### src/rtl/fft_result_fifo_if.sv
// FFT result FIFO with a memory-mapped slave register interface.
// Optional fill-level interrupt is built when FFT_FIFO_IRQ_EN is defined.
module fft_result_fifo_if #(
  parameter int DATA_SIZE = 28,
  parameter int DEPTH     = 16,
  parameter int IRQ_LEVEL = 8
) (
  input  logic                 clk,
  input  logic                 reset,
  input  logic                 chipselect,
  input  logic [1:0]           address,
  input  logic                 read,
  input  logic                 write,
  input  logic [31:0]          write_data,
  output logic [31:0]          read_data,
  input  logic                 source_valid,
  input  logic [DATA_SIZE-1:0] source_data,
  input  logic                 source_eop,
  output logic                 source_ready,
  output logic                 irq
);

  localparam int AW = $clog2(DEPTH);
  localparam logic [AW:0] FULL_COUNT = (AW+1)'(DEPTH);

  typedef enum logic [1:0] {
    ADDR_DATA    = 2'd0,
    ADDR_STATUS  = 2'd1,
    ADDR_CONTROL = 2'd2,
    ADDR_FRAMES  = 2'd3
  } reg_addr_t;

  logic [DATA_SIZE:0] mem [DEPTH];
  logic [DATA_SIZE:0] head;
  logic [AW-1:0]      wr_ptr, rd_ptr;
  logic [AW:0]        count, count_next;
  logic               overflow, irq_enable;
  logic [15:0]        frame_cnt;
  logic [31:0]        rd_word;

  logic full, empty, bus_rd, bus_wr, ctrl_wr;
  logic push, pop, flush, ovf_set, ovf_clear, frames_clear;

  assign full         = (count == FULL_COUNT);
  assign empty        = (count == '0);
  assign source_ready = !full;

  assign bus_rd       = chipselect && read;
  assign bus_wr       = chipselect && write;
  assign ctrl_wr      = bus_wr && (reg_addr_t'(address) == ADDR_CONTROL);
  assign push         = source_valid && !full;
  assign pop          = bus_rd && (reg_addr_t'(address) == ADDR_DATA) && !empty;
  assign flush        = ctrl_wr && write_data[1];
  assign ovf_set      = source_valid && full;
  assign ovf_clear    = ctrl_wr && write_data[0];
  assign frames_clear = bus_wr && (reg_addr_t'(address) == ADDR_FRAMES);
  assign head         = mem[rd_ptr];

  always_comb begin
    // NOTE: default assigned first so no path through this block infers a latch.
    count_next = count;
    if (flush) begin
      count_next = '0;
    end else begin
      case ({push, pop})
        2'b10:   count_next = count + 1'b1;
        2'b01:   count_next = count - 1'b1;
        default: count_next = count;
      endcase
    end
  end

  always_comb begin
    rd_word = '0;
    case (reg_addr_t'(address))
      ADDR_DATA: begin
        if (!empty) begin
          rd_word[DATA_SIZE-1:0] = head[DATA_SIZE-1:0];
          rd_word[30]            = head[DATA_SIZE];
          rd_word[31]            = 1'b1;
        end
      end
      ADDR_STATUS: begin
        rd_word[AW:0] = count;
        rd_word[16]   = empty;
        rd_word[17]   = full;
        rd_word[18]   = overflow;
        rd_word[19]   = irq_enable;
      end
      ADDR_CONTROL: rd_word[2]    = irq_enable;
      ADDR_FRAMES:  rd_word[15:0] = frame_cnt;
      default:      rd_word       = '0;
    endcase
  end

  // NOTE: storage array has no reset; validity is tracked by count/pointers alone.
  always_ff @(posedge clk) begin
    if (push && !flush) begin
      mem[wr_ptr] <= {source_eop, source_data};
    end
  end

  // NOTE: non-blocking assignments keep every register sampling pre-edge values.
  always_ff @(posedge clk) begin
    if (reset) begin
      wr_ptr     <= '0;
      rd_ptr     <= '0;
      count      <= '0;
      overflow   <= 1'b0;
      frame_cnt  <= '0;
      irq_enable <= 1'b0;
      read_data  <= '0;
    end else begin
      count <= count_next;
      if (flush) begin
        wr_ptr <= '0;
        rd_ptr <= '0;
      end else begin
        if (push) wr_ptr <= wr_ptr + 1'b1;
        if (pop)  rd_ptr <= rd_ptr + 1'b1;
      end
      // A new overflow in the same cycle as a clear must not be lost.
      overflow <= ovf_set || (overflow && !ovf_clear);
      if (frames_clear) begin
        frame_cnt <= '0;
      end else if (push && source_eop) begin
        frame_cnt <= frame_cnt + 16'd1;
      end
      if (ctrl_wr) irq_enable <= write_data[2];
      if (bus_rd)  read_data  <= rd_word;
    end
  end

`ifdef FFT_FIFO_IRQ_EN
  localparam logic [AW:0] IRQ_THRESH = (AW+1)'(IRQ_LEVEL);
  logic irq_enable_next;

  assign irq_enable_next = ctrl_wr ? write_data[2] : irq_enable;

  always_ff @(posedge clk) begin
    if (reset) begin
      irq <= 1'b0;
    end else begin
      irq <= irq_enable_next && (count_next >= IRQ_THRESH);
    end
  end
`else
  logic [31:0] unused_irq_level;
  assign unused_irq_level = IRQ_LEVEL;
  assign irq              = 1'b0;
`endif

  logic unused_write_bits;
  assign unused_write_bits = ^write_data[31:3];

endmodule

### config.mk
export PLATFORM = asap7
export DESIGN_NAME = fft_result_fifo_if
export DESIGN_NICKNAME = d
export VERILOG_FILES = /design/src/rtl/fft_result_fifo_if.sv
export SDC_FILE = /design/constraint.sdc
export NUM_CORES = 1
export LEC_CHECK = 0
export ABC_AREA = 1
export BUFFER_PORTS_ARGS = -buffer_cell BUFx4_ASAP7_75t_R
export CAP_MARGIN = 40
export CELL_PAD_IN_SITES_DETAIL_PLACEMENT = 1
export CELL_PAD_IN_SITES_GLOBAL_PLACEMENT = 1
export CORE_MARGIN = 1.5
export CORE_UTILIZATION = 54
export CORNER = BC
export DETAILED_ROUTE_END_ITERATION = 12
export PLACE_DENSITY_LB_ADDON = 0.1
export SYNTH_ARGS = -nofsm -noshare
export SYNTH_HDL_FRONTEND = slang
export SYNTH_SLANG_ARGS = --single-unit
### constraint.sdc
# times in ps, capacitances in fF
create_clock -name clk -period 735 [get_ports clk]
set_clock_uncertainty 20 [all_clocks]
set_input_delay 110.25 -clock clk [delete_from_list [all_inputs] [get_ports clk]]
set_output_delay 110.25 -clock clk [all_outputs]
set_load 0.5 [all_outputs]
## Yosys cells after proc, flatten, opt, wreduce, memory -nomap -nowiden

Memories as Yosys holds them, arrays and structs flattened. A register that Yosys moved wholly into a read port is not among the register bits.
Index checks and enable logic that the tools add are counted.

| storage, ports and cells | value |
|---|---|
| flip-flop bits (word level) | 61 |
| memory bits (writable) | 464 |
| output and inout bits | 34 |
| logic and storage cells | 56 |
| memories kept | 1 |

| cells by class | value |
|---|---|
| $add $sub $neg | 5 |
| equal/unequal tests | 6 |
| muxes and demuxes | 14 |
| reduce and logical (&&, ||, !) cells | 23 |

Memories:

| name | depth | width | read ports | clocked after Yosys merged registers in | write ports | line | source |
|---|---|---|---|---|---|---|---|
| mem | 16 | 29 | 1 | 1 | 1 | 33 | `logic [DATA_SIZE:0] mem [DEPTH];` |

Operators with widths:

| cell | number |
|---|---|
| $mux W28 | 1 |
| $pmux W11 S2 | 1 |
| $add A16 B1 Y16 const B | 1 |
| $logic_and A1 B1 Y1 | 13 |
| $pmux W2 S3 | 2 |
| $pmux W5 S2 | 1 |
| $add A4 B1 Y4 const B | 2 |
| $mux W4 | 2 |
| $mux W8 | 1 |
| $pmux W4 S2 | 1 |
| $eq A2 B2 Y1 const B | 3 |
| $add A5 B1 Y5 const B | 1 |
| $eq A5 B5 Y1 const B | 1 |
| $logic_not A5 Y1 | 1 |
| $sub A5 B1 Y5 const B | 1 |
| $eq A2 B1 Y1 const B | 2 |
| $logic_not A1 Y1 | 4 |
| $mux W2 | 2 |
| $pmux W1 S4 | 1 |
| $reduce_or A2 Y1 | 2 |
| $logic_not A2 Y1 | 1 |
| $mux W1 | 2 |
| $reduce_bool A2 Y1 | 1 |
| $logic_or A1 B1 Y1 | 1 |

## Longest topological paths before layout

Gate-level depths: netlist (run 1).

| logic depth | value |
|---|---|
| word-level depth | 7 |
| mapped depth | 12 |
| mapped depth without buffers | 12 |

## Worst setup path after synthesis (run 1)

No wires, ideal clock.

| timing path | value |
|---|---|
| kind | input port to flip-flop |
| start | input port chipselect |
| end | register count[3] |
| arrival time | 317.9 ps |
| data required time | 700.6 ps |
| slack | 382.7 ps |
| cell stages on the path | 11 |
| buffers on the path | 0 |
| path through | AND2x2 > AND3x1 > NAND2x2 > NOR2x2 > FAx1 > INVx1 > FAx1 > XOR2x2 > AND3x1 > NOR2x1 > AOI21x1 |

| between the ends | value |
|---|---|
| word-level cells in the longest chain between the ends | 5 |
| elaborated cells on any way between the ends | 11 |

RTL lines:

| item | line | source |
|---|---|---|
| start: declaration | 10 | `input logic chipselect,` |
| $logic_and A1 B1 Y1 | 48 | `assign bus_rd = chipselect && read;` |
| $logic_and A1 B1 Y1 (2 in series) | 52 | `assign pop = bus_rd && (reg_addr_t'(address) == ADDR_DATA) && !empty;` |
| $eq A2 B1 Y1 / $eq A2 B2 Y1 (equally long branches) | 65 | `case ({push, pop})` |
| $pmux W5 S2 / $reduce_bool A2 Y1 (equally long branches) | -- |  |
| end signal: assignment | 114 | `count <= count_next;` |
| end: declaration | 36 | `logic [AW:0] count, count_next;` |

Several ways; a longest one is shown, not always the timed one.
A chain may end at the register's enable or synchronous reset.

==> summary.md, run 1 <==
| Metric | Value |
|---|---|
| Status | complete, no violations |
| Reg2reg setup slack | 333 ps |
| Via count | 29150 |
| HP Start | overflow$_SDFF_PP0_ |
| Worst slew margin | 0.3609 |
| Post-CTS Hold Fix Bufs | 0 |
| Critical Path AT | 445 ps |
| IR Drop Worst-Case VDD | 3047 uV |
| Netlist cell types | 33 |
| Hold path endpoint | read_data[18]$_SDFFE_PP0P_ |
| Post-CTS Setup Inserts | 0 |
| First-pass DRT Iterations | 4 |
| RSZ-0062 raised after global routing | no |
| Top achievable clock speed | 2487 MHz |
| Antenna cells | 0 |
| Lkg Pwr | 288.0 nW |
| Yosys reg bits | 529 |
| Power per cell area | 6221 nW/um^2 |
| Setup crit start kind | flip-flop |
| Routability Congestion | 0.5388 |
| Chip width | 30.82 um |
| Syn avg cell area | 0.1245 um^2 |
| Type of the most critical hold path | flip-flop to flip-flop |
| Number of DRC markers in iteration 0 | 580 |
| Total grt overflow | 0 |
| CTS root buffer | BUFx8 |
| Final Max Slew Viols | 0 |
| Total Wirelength | 10.35 mm |
| Starting Density | 0.5467 |
| P_int | 1.952 mW |
| Hold path cells | 3 |
| Final worst-path cycle share | 0.5471 |
| CP Cell Sequence | INVx5, BUFx6f, AO21x1, AO21x1, AND3x1, NOR2x1, OAI21x1, AOI21x1 |
| RR Endpoint | read_data[16]$_SDFFE_PP0P_ |
| I/O Pins | 103 |
| Clock Power Share | 0.355 |
| Mapped Cells | 3357 |
| Core area | 764.4 um^2 |
| Max-Cap Viols | 0 |
| Vias per inst | 8.507 |
| Final ANT Viol Nets | 0 |
| DRC viols | 0 |
| Clock sinks | 529 |
| Slowest CP cell | DFFHQNx3 |
| CTS clock-pin slew for the worst setup and hold paths | 20 ps |
| CP peak stage delay | 80 ps |
| Switch share | 0.2628 |
| Register-to-Register Path Depth | 8 |
| Port Buffer Count | 70 |
| Synthesized area | 417.9 um^2 |
| Crit path kind | flip-flop to flip-flop |
| CP Buf/Inv Count | 2 |
| Cell mode on critical path | AO21x1 |
| Share of power burned in registers | 0.495 |
| Fin crit period | 402.1 ps |
| Post_cts resized | 0 |
| First-pass GRT wire length | 15.64 mm |
| GRT Overall Usage | 0.1268 |
| Rows | 102 |
| Worst path top cell family by delay | buffers and inverters |
| CTS tree | done |
| Max FO, Critical Path | 99 |
| Final hold vios | 0 |
| Switch Pwr | 0.6958 mW |
| Detailed placement HPWL | 5.896 mm |
| Critical Path RT | 778 ps |
| CTS Buffer Depth | 3 |
| NumNets Final | 3217 |
| Final setup vio count | 0 |
| Final setup TNS | 0 ps |
| Die area | 949.7 um^2 |
| Yosys warning total | 1 |
| Htree depth | 1 |
| Wire length per cell | 3.021 um |
| Worst skew pair latency | 82 ps |
| Synth-to-layout area growth | 1.853% |
| Layout cell share with drive strength beyond 1 | 0.2126 |
| Pin count of the biggest net entering global routing | 100 |
| # fillers | 5245 |
| Register area share after synthesis | 0.3692 |
| Worst-margin pin slew | 204.5 ps |
| DIE HEIGHT | 30.82 um |
| Number of global-route vias before repair | 27370 |
| Setup crit end kind | flip-flop |
| CTS Buf Count | 30 |
| Combinational Power Share | 0.149 |
| Overall power | 2.648 mW |
layout by cell type (no fill, tap or decap), types with 70 or more instances in the layout:
master      n
AND3x1    411
OAI21x1   126
NAND2x1   155
DFFHQNx1  525
OA21x2    399
INVx1     118
NAND3x1    84
AOI21x1   195
NOR2x1    431
BUFx4      70
AO21x1    431
worst max-delay path by stage:
stage | from | end | cells after the start
after floorplan | chipselect | count[3]$_SDFFE_PP0P_ | 11
after global placement | source_valid | mem[3][9]$_DFFE_PP_ | 7
after detailed placement | source_valid | mem[3][9]$_DFFE_PP_ | 8
after CTS | wr_ptr[3]$_SDFFE_PP0P_ | mem[7][4]$_DFFE_PP_ | 8
after global routing | flip-flop | read_data[5]$_SDFFE_PP0P_ | 8
final | flip-flop | read_data[16]$_SDFFE_PP0P_ | 8
state kept, by name, summed over array words and instances, names as in the netlist, named ones only:
| register | flops |
|---|---|
| irq_enable | 1 |
| read_data | 30 |
| count | 5 |
| frame_cnt | 16 |
| wr_ptr | 4 |
| mem | 464 |
| overflow | 1 |
| rd_ptr | 4 |
metal layers:
layer	up-vias	routed length, um	GRT usage
M1	10850	-	-
M2	16700	4044	0.3055
M3	1466	5170	0.2697
M4	128	941	0.01993
M5	0	194	0.01713
M6	0	0	0
M7	-	0	0
final cells by class:
cell class	count	area, um^2	area share
Multi-Input combinational cell	2338	229.0	0.5380
Sequential cell	529	154.3	0.3626
Timing Repair Buffer	116	14.43	0.03391
Clock buffer	43	12.68	0.02980
Tap cell	256	7.465	0.01754
Inverter	128	5.817	0.01367
Clock inverter	13	1.750	0.004111
Tie cell	3	0.1312	0.0003083
worst register-to-register path, delay by kind of cell, from the launching register on:
| kind | cells | stage delay (ps) |
|---|---|---|
| buffers and inverters | 2 | 162 |
| AO/OA/AOI/OAI | 4 | 97 |
| flip-flops | 1 | 80 |
| AND/OR/NAND/NOR | 2 | 23 |
power by group through the flow:
stage	combinational, mW	sequential (mW)	clock [mW]
4_1_cts	0.394	1.31	0.946
6_report	0.395	1.31	0.941
3_3_place_gp	0.383	1.35	0
5_1_grt	0.412	1.32	0.975
3_5_place_dp	0.392	1.35	0
2_1_floorplan	0.364	1.34	0
per-stage QoR:
stage / setup WS (ps) / std cells / utilization / hold slack [ps] / instance area, um^2
after floorplan: 382.7 / 3359 / - / 17.99 / 418.0
after global placement: 291.3 / 3359 / 0.5336 / 19.17 / 407.9
after detailed placement: 304.5 / 3368 / 0.5371 / 19.93 / 410.5
after CTS: 344.9 / 3424 / 0.5559 / 20.15 / 425.0
after global routing: 321.3 / 3426 / 0.5568 / 21.62 / 425.6
final: 332.9 / 3426 / 0.5568 / 18.91 / 425.6
Yosys cell counts:
cell type	count	area [um^2]
AOI21x1	195	22.74
AO21x1	431	37.70
AND2x2	61	5.336
FAx1	2	0.4082
INVx3	1	0.07290
BUFx2	297	21.65
XOR2x2	11	1.764
NOR3x1	4	0.6415
DFFHQNx1	529	154.3
BUFx4	6	0.6124
AOI22x1	4	0.5832
AND3x1	414	36.22
BUFx12f	1	0.2624
NAND2x2	5	0.7290
NAND2x1	156	13.65
TIELOx1	1	0.04374
OAI21x1	126	14.70
AND2x4	2	0.2916
NAND3x1	84	13.47
BUFx5	1	0.1166
INVx1	124	5.424
NOR2x2	1	0.1458
INVx2	3	0.1750
OA21x2	399	40.72
NOR2x1	434	37.97
BUFx4f	8	0.9331
AND4x1	1	0.1021
BUFx3	23	2.012
OR3x1	1	0.08748
BUFx6f	25	3.645
AND3x4	2	0.4082
AOI211x1	1	0.1750
AOI221x1	4	0.8165
logic make-up after synthesis:
kind of cell,share of synthesized area
simple gates,0.2610
compound gates,0.2811
flops,0.3692
buf+inv,0.08353
xor+xnor,0.004222
fa+ha+maj,0.0009770
other cells,0.0001047
No activity file was read; power rests on OpenSTA's default activity.
==> run 2: changes to the inputs <==
Settings changed: CORE_UTILIZATION 54 to 50.
Clock period 735 ps to 400 ps, I/O delays scaled along.
==> run 2 against run 1 <==
  * Combinational power grew 92%
  * Sequential cell count is the same
  * Setup slack lost 270 ps
  * Routed wire length grew 6.3%
  * Clock power grew 74%
==> summary.md, run 2 (synthesis gave the netlist of run 1 again) <==
| Metric | Value |
|---|---|
| CTS root buffer | BUFx8 |
| Htree depth | 1 |
| Critical path origin | count[3]$_SDFFE_PP0P_ |
| Worst slew margin | 0.4922 |
| Top achievable clock speed | 3004 MHz |
| Lkg Pwr | 294.6 nW |
| Final worst-path cycle share | 0.8323 |
| Crit path kind | flip-flop to flip-flop |
| Final setup TNS | 0 ps |
| Post-CTS Setup Inserts | 0 |
| Placed instance area | 415.2 um^2 |
| Die area | 1018 um^2 |
| Antenna cells | 0 |
| Worst skew pair latency | 80 ps |
| Pin count of the biggest net entering global routing | 72 |
| Vias per inst | 8.503 |
| CTS clock-pin slew for the worst setup and hold paths | 17 ps |
| Critical Path RT | 449 ps |
| Commonest non-fill, non-tap cell in the layout | DFFHQNx1 |
| Crit path capture | count[3]$_SDFFE_PP0P_ |
| RSZ-0062 raised after global routing | no |
| RR Endpoint | count[3]$_SDFFE_PP0P_ |
| Number of DRC markers in iteration 0 | 539 |
| First-pass GRT wire length | 16.37 mm |
| Max FFs per register | 464 |
| GRT Overall Usage | 0.1272 |
| Most frequent cells in the layout | 525 x DFFHQNx1, 431 x NOR2x1, 431 x AO21x1 |
| Worst setup margin | 67.09 ps |
| Routed M3 length | 5.517 mm |
| Rows | 106 |
| Post_cts resized | 0 |
| Total Wirelength | 11.00 mm |
| First-pass DRT Iterations | 4 |
| IR Drop Worst-Case VDD | 5573 uV |
| Register-to-Register Path Depth | 11 |
| M4 routed WL | 918 um |
| Status | complete, no violations |
| Overall power | 4.807 mW |
| Top Registers | mem x464, read_data x30, frame_cnt x16 |
| NumNets Final | 3336 |
| DRC viols | 0 |
| Max-Cap Viols | 0 |
| Via count | 30210 |
| Wire length on M2 | 4.403 mm |
| Final instance area | 434.1 um^2 |
| Number of global-route vias before repair | 27990 |
| Power per cell area | 11070 nW/um^2 |
| HP Start | source_data[23] |
| Clock sinks | 529 |
| CTS tree | done |
| Routability Congestion | 0.5685 |
| Post-CTS Hold Fix Bufs | 74 |
| Setup crit start kind | flip-flop |
| Critical Path AT | 382 ps |
| Type of the most critical hold path | input pin to flip-flop |
| Worst slack at placement | 60.11 ps |
| Wire length per cell | 3.095 um |
| # fillers | 5542 |
| Synth-to-layout area growth | 3.891% |
| Setup crit end kind | flip-flop |
| Chip width | 31.91 um |
| Total grt overflow | 0 |
| Grt M4 use | 0.01385 |
| Hold path cells | 3 |
| Port Buffer Count | 70 |
| Fin crit period | 332.9 ps |
| WHS | 3.903 ps |
| Layout cell share with drive strength beyond 1 | 0.2406 |
| Final ANT Viol Nets | 0 |
| Grt M2 use | 0.3127 |
| Reg2reg setup slack | 67 ps |
| Final setup vio count | 0 |
| Top reg by flops | mem |
| Reg-to-Reg Start | count[3]$_SDFFE_PP0P_ |
| Final Max Slew Viols | 0 |
| Worst-margin pin slew | 162.5 ps |
| Grt peak-use layer | M2 |
| Starting Density | 0.5054 |
| I/O Pins | 103 |
| Final hold vios | 0 |
| DIE HEIGHT | 31.91 um |
| Max FO, Critical Path | 12 |
| CTS Buf Count | 30 |
| CTS Buffer Depth | 3 |
| Detailed placement HPWL | 6.699 mm |
| Core area | 826.8 um^2 |
| GR Layer Usage M3 | 0.2728 |
[run 2: changes by cell type in the layout (fill, tap and decap cells not counted)]
cell | before | now
BUFx2 | 0 | 79
BUFx3 | 19 | 54
BUFx6f | 17 | 30
BUFx16f | 36 | 29
BUFx4f | 3 | 9
INVx3 | 9 | 3
BUFx12f | 1 | 0
CKINVDCx14 | 0 | 1
CKINVDCx16 | 1 | 0
INVx5 | 4 | 3
INVx6 | 1 | 0
[run 2: worst max-delay path: stages (launching register included)]
cell and delay [ps]:
DFFHQNx1 45, AND2x4 19, AND3x4 18, AOI21x1 39
NOR2x2 30, FAx1 31, INVx1 20, FAx1 24
XOR2x2 33, AND3x1 20, NOR2x1 11, AOI21x1 10
[run 2: layer usage]
metal | vias up | share of wire
M6 | 0 | 0
M4 | 135 | 0.083
M5 | 0 | 0.014
M3 | 1658 | 0.50
M2 | 17330 | 0.40
M7 | - | 0
M1 | 11090 | -
[run 2: where the power goes]
group	internal [mW]	switching, mW	leakage, nW	total [mW]
sequential	2.30	0.108	71.1	2.41
clock	0.874	0.763	12.7	1.64
combinational	0.361	0.396	211	0.757
total	3.54	1.27	295	4.81
[run 2: through the flow]
step	cells	util
floorplan	3359	-
detailed placement	3423	0.5022
finish	3553	0.5250
global route	3553	0.5250
global placement	3421	0.5014
CTS	3551	0.5249
[run 2: worst min path at each step]
stage,endpoint
global route,mem[7][23]$_DFFE_PP_
detailed placement,frame_cnt[1]$_SDFFE_PP0P_
global placement,frame_cnt[1]$_SDFFE_PP0P_
floorplan,frame_cnt[1]$_SDFFE_PP0P_
CTS,mem[3][22]$_DFFE_PP_
finish,mem[7][23]$_DFFE_PP_
[run 2: final cells by class]
| type | instances | area (um^2) | area share |
|---|---|---|---|
| inverters | 128 | 5.817 | 0.01340 |
| clock buffers | 49 | 12.29 | 0.02831 |
| well taps | 266 | 7.757 | 0.01787 |
| repair buffers | 235 | 23.74 | 0.05468 |
| flip-flops and latches | 529 | 154.3 | 0.3555 |
| tie cells | 3 | 0.1312 | 0.0003023 |
| multi-input cells | 2338 | 229.0 | 0.5275 |
| clock inverters | 5 | 1.064 | 0.002452 |
==> run 3: changes to the inputs <==
Settings changed: CORE_UTILIZATION 50 to 45.
Clock period 400 ps to 280 ps, I/O delays scaled along.
==> run 3 against run 2 <==
  * Routed wire length up 3.1%
  * Setup slack worse by 62 ps
  * Critical path type unchanged
  * Critical endpoint is now mem[6][21]$_DFFE_PP_
  * Sequential power is 43% higher
  * Via count increased by 0.32%
  * Maximum frequency rose by 21%
  * Combinational power rose by 49%
==> summary.md, run 3 (synthesis gave the netlist of run 1 again) <==
| Metric | Value |
|---|---|
| Status | complete, no violations |
| Worst slew margin | 0.4738 |
| Top Registers | mem x464, read_data x30, frame_cnt x16 |
| CTS root buffer | BUFx8 |
| Final ANT Viol Nets | 0 |
| Fin crit period | 275.2 ps |
| Detailed placement HPWL | 7.172 mm |
| Most frequent cells in the layout | 525 x DFFHQNx1, 431 x NOR2x1, 431 x AO21x1 |
| I/O Pins | 103 |
| Grt M4 use | 0.01866 |
| Worst-margin pin slew | 168.4 ps |
| Via count | 30310 |
| Max-Cap Viols | 0 |
| Number of global-route vias before repair | 28170 |
| Htree depth | 1 |
| Clock sinks | 529 |
| Grt M2 use | 0.2857 |
| Type of the most critical hold path | input pin to flip-flop |
| Pin count of the biggest net entering global routing | 80 |
| Final setup TNS | 0 ps |
| Final non-filler cell total | 3692 |
| M4 routed WL | 918 um |
| Power per cell area | 15650 nW/um^2 |
| Setup crit end kind | flip-flop |
| Critical Path AT | 328 ps |
| Placed instance area | 422.7 um^2 |
| Grt peak-use layer | M2 |
| Max FFs per register | 464 |
| First-pass GRT wire length | 16.78 mm |
| Vias per inst | 8.209 |
| GRT Overall Usage | 0.1185 |
| Final instance area | 446.7 um^2 |
| Critical Path RT | 333 ps |
| Antenna cells | 0 |
| Top achievable clock speed | 3634 MHz |
| CTS tree | done |
| GR Layer Usage M3 | 0.2540 |
| Final setup vio count | 0 |
| Worst skew pair latency | 80 ps |
| HP Start | source_data[0] |
| Routability Congestion | 0.5585 |
| Final Max Slew Viols | 0 |
| Synth-to-layout area growth | 6.895% |
| Total Wirelength | 11.34 mm |
| Max FO, Critical Path | 28 |
| DRC viols | 0 |
| RSZ-0062 raised after global routing | no |
| Commonest non-fill, non-tap cell in the layout | DFFHQNx1 |
| Chip width | 33.47 um |
| IR Drop Worst-Case VDD | 7503 uV |
| Setup crit start kind | flip-flop |
| Reg2reg setup slack | 5 ps |
| Layout cell share with drive strength beyond 1 | 0.2685 |
| Reg-to-Reg Start | count[2]$_SDFFE_PP0P_ |
| Number of DRC markers in iteration 0 | 554 |
| CTS Buf Count | 30 |
| Wire length per cell | 3.072 um |
| Die area | 1120 um^2 |
| Wire length on M2 | 4.548 mm |
| Starting Density | 0.4537 |
| CTS Buffer Depth | 3 |
| Crit path kind | flip-flop to flip-flop |
| Critical path origin | count[2]$_SDFFE_PP0P_ |
| CTS clock-pin slew for the worst setup and hold paths | 14 ps |
| Final hold vios | 0 |
| Cell count after placement | 3499 |
| Final worst-path cycle share | 0.9829 |
| Routed M3 length | 5.707 mm |
| First-pass DRT Iterations | 4 |
| Port Buffer Count | 70 |
| Rows | 112 |
| NumNets Final | 3460 |
| Total grt overflow | 0 |
| DIE HEIGHT | 33.47 um |
| Overall power | 6.989 mW |
| Core area | 921.0 um^2 |
| Lkg Pwr | 309.1 nW |
| Top reg by flops | mem |
| Core Util, Final | 0.4850 |
-- run 3: final cells by class --
cell class | instances | area, um^2
well taps | 281 | 8.194
clock buffers | 49 | 13.09
multi-input cells | 2338 | 229.1
clock inverters | 5 | 0.6707
fillers | 5957 | 474.3
tie cells | 3 | 0.1312
repair buffers | 359 | 35.39
inverters | 128 | 5.817
flip-flops and latches | 529 | 154.3
-- run 3: timing repair --
action | 4_1_cts | 5_1_grt
endpoints found under the setup margin | 0 | 22
resized for setup | 0 | 0
setup buffers | 0 | 6
hold buffers | 131 | 1
endpoints found under the hold margin | 155 | 1
-- run 3: path summary, 6_finish.rpt --
check	endpoint	cells after the start
setup reg to reg	mem[6][21]$_DFFE_PP_	9
hold reg to reg	frame_cnt[1]$_SDFFE_PP0P_	1
hold / removal	mem[7][0]$_DFFE_PP_	4
setup / recovery	mem[6][21]$_DFFE_PP_	9
-- run 3: worst max-delay path: stages, from the launching register on --
cell and delay, ps:
DFFHQNx1 41, AND2x4 18, AND3x4 21, AOI21x1 15
BUFx6f 22, AND2x4 24, NAND2x2 16, BUFx3 34
OA21x2 29, NOR2x1 7
-- run 3: where the power goes --
group	switching, mW	internal, mW	total (mW)
combinational	0.575	0.552	1.13
clock	1.09	1.33	2.42
sequential	0.150	3.29	3.44
-- run 3: metal layers --
layer,part of all wire,up-vias
M7,0,-
M6,0,0
M5,0.015,0
M4,0.081,114
M3,0.50,1456
M2,0.40,17400
M1,-,11340
-- run 3: metrics by stage --
stage          hold slack (ps)  worst slack [ps]
2_1_floorplan            17.99            -13.49
3_3_place_gp             18.99           -0.3760
3_5_place_dp             19.46           -0.7710
4_1_cts                0.08827             1.945
5_1_grt                 0.3400            0.2196
6_report                 4.736             4.789
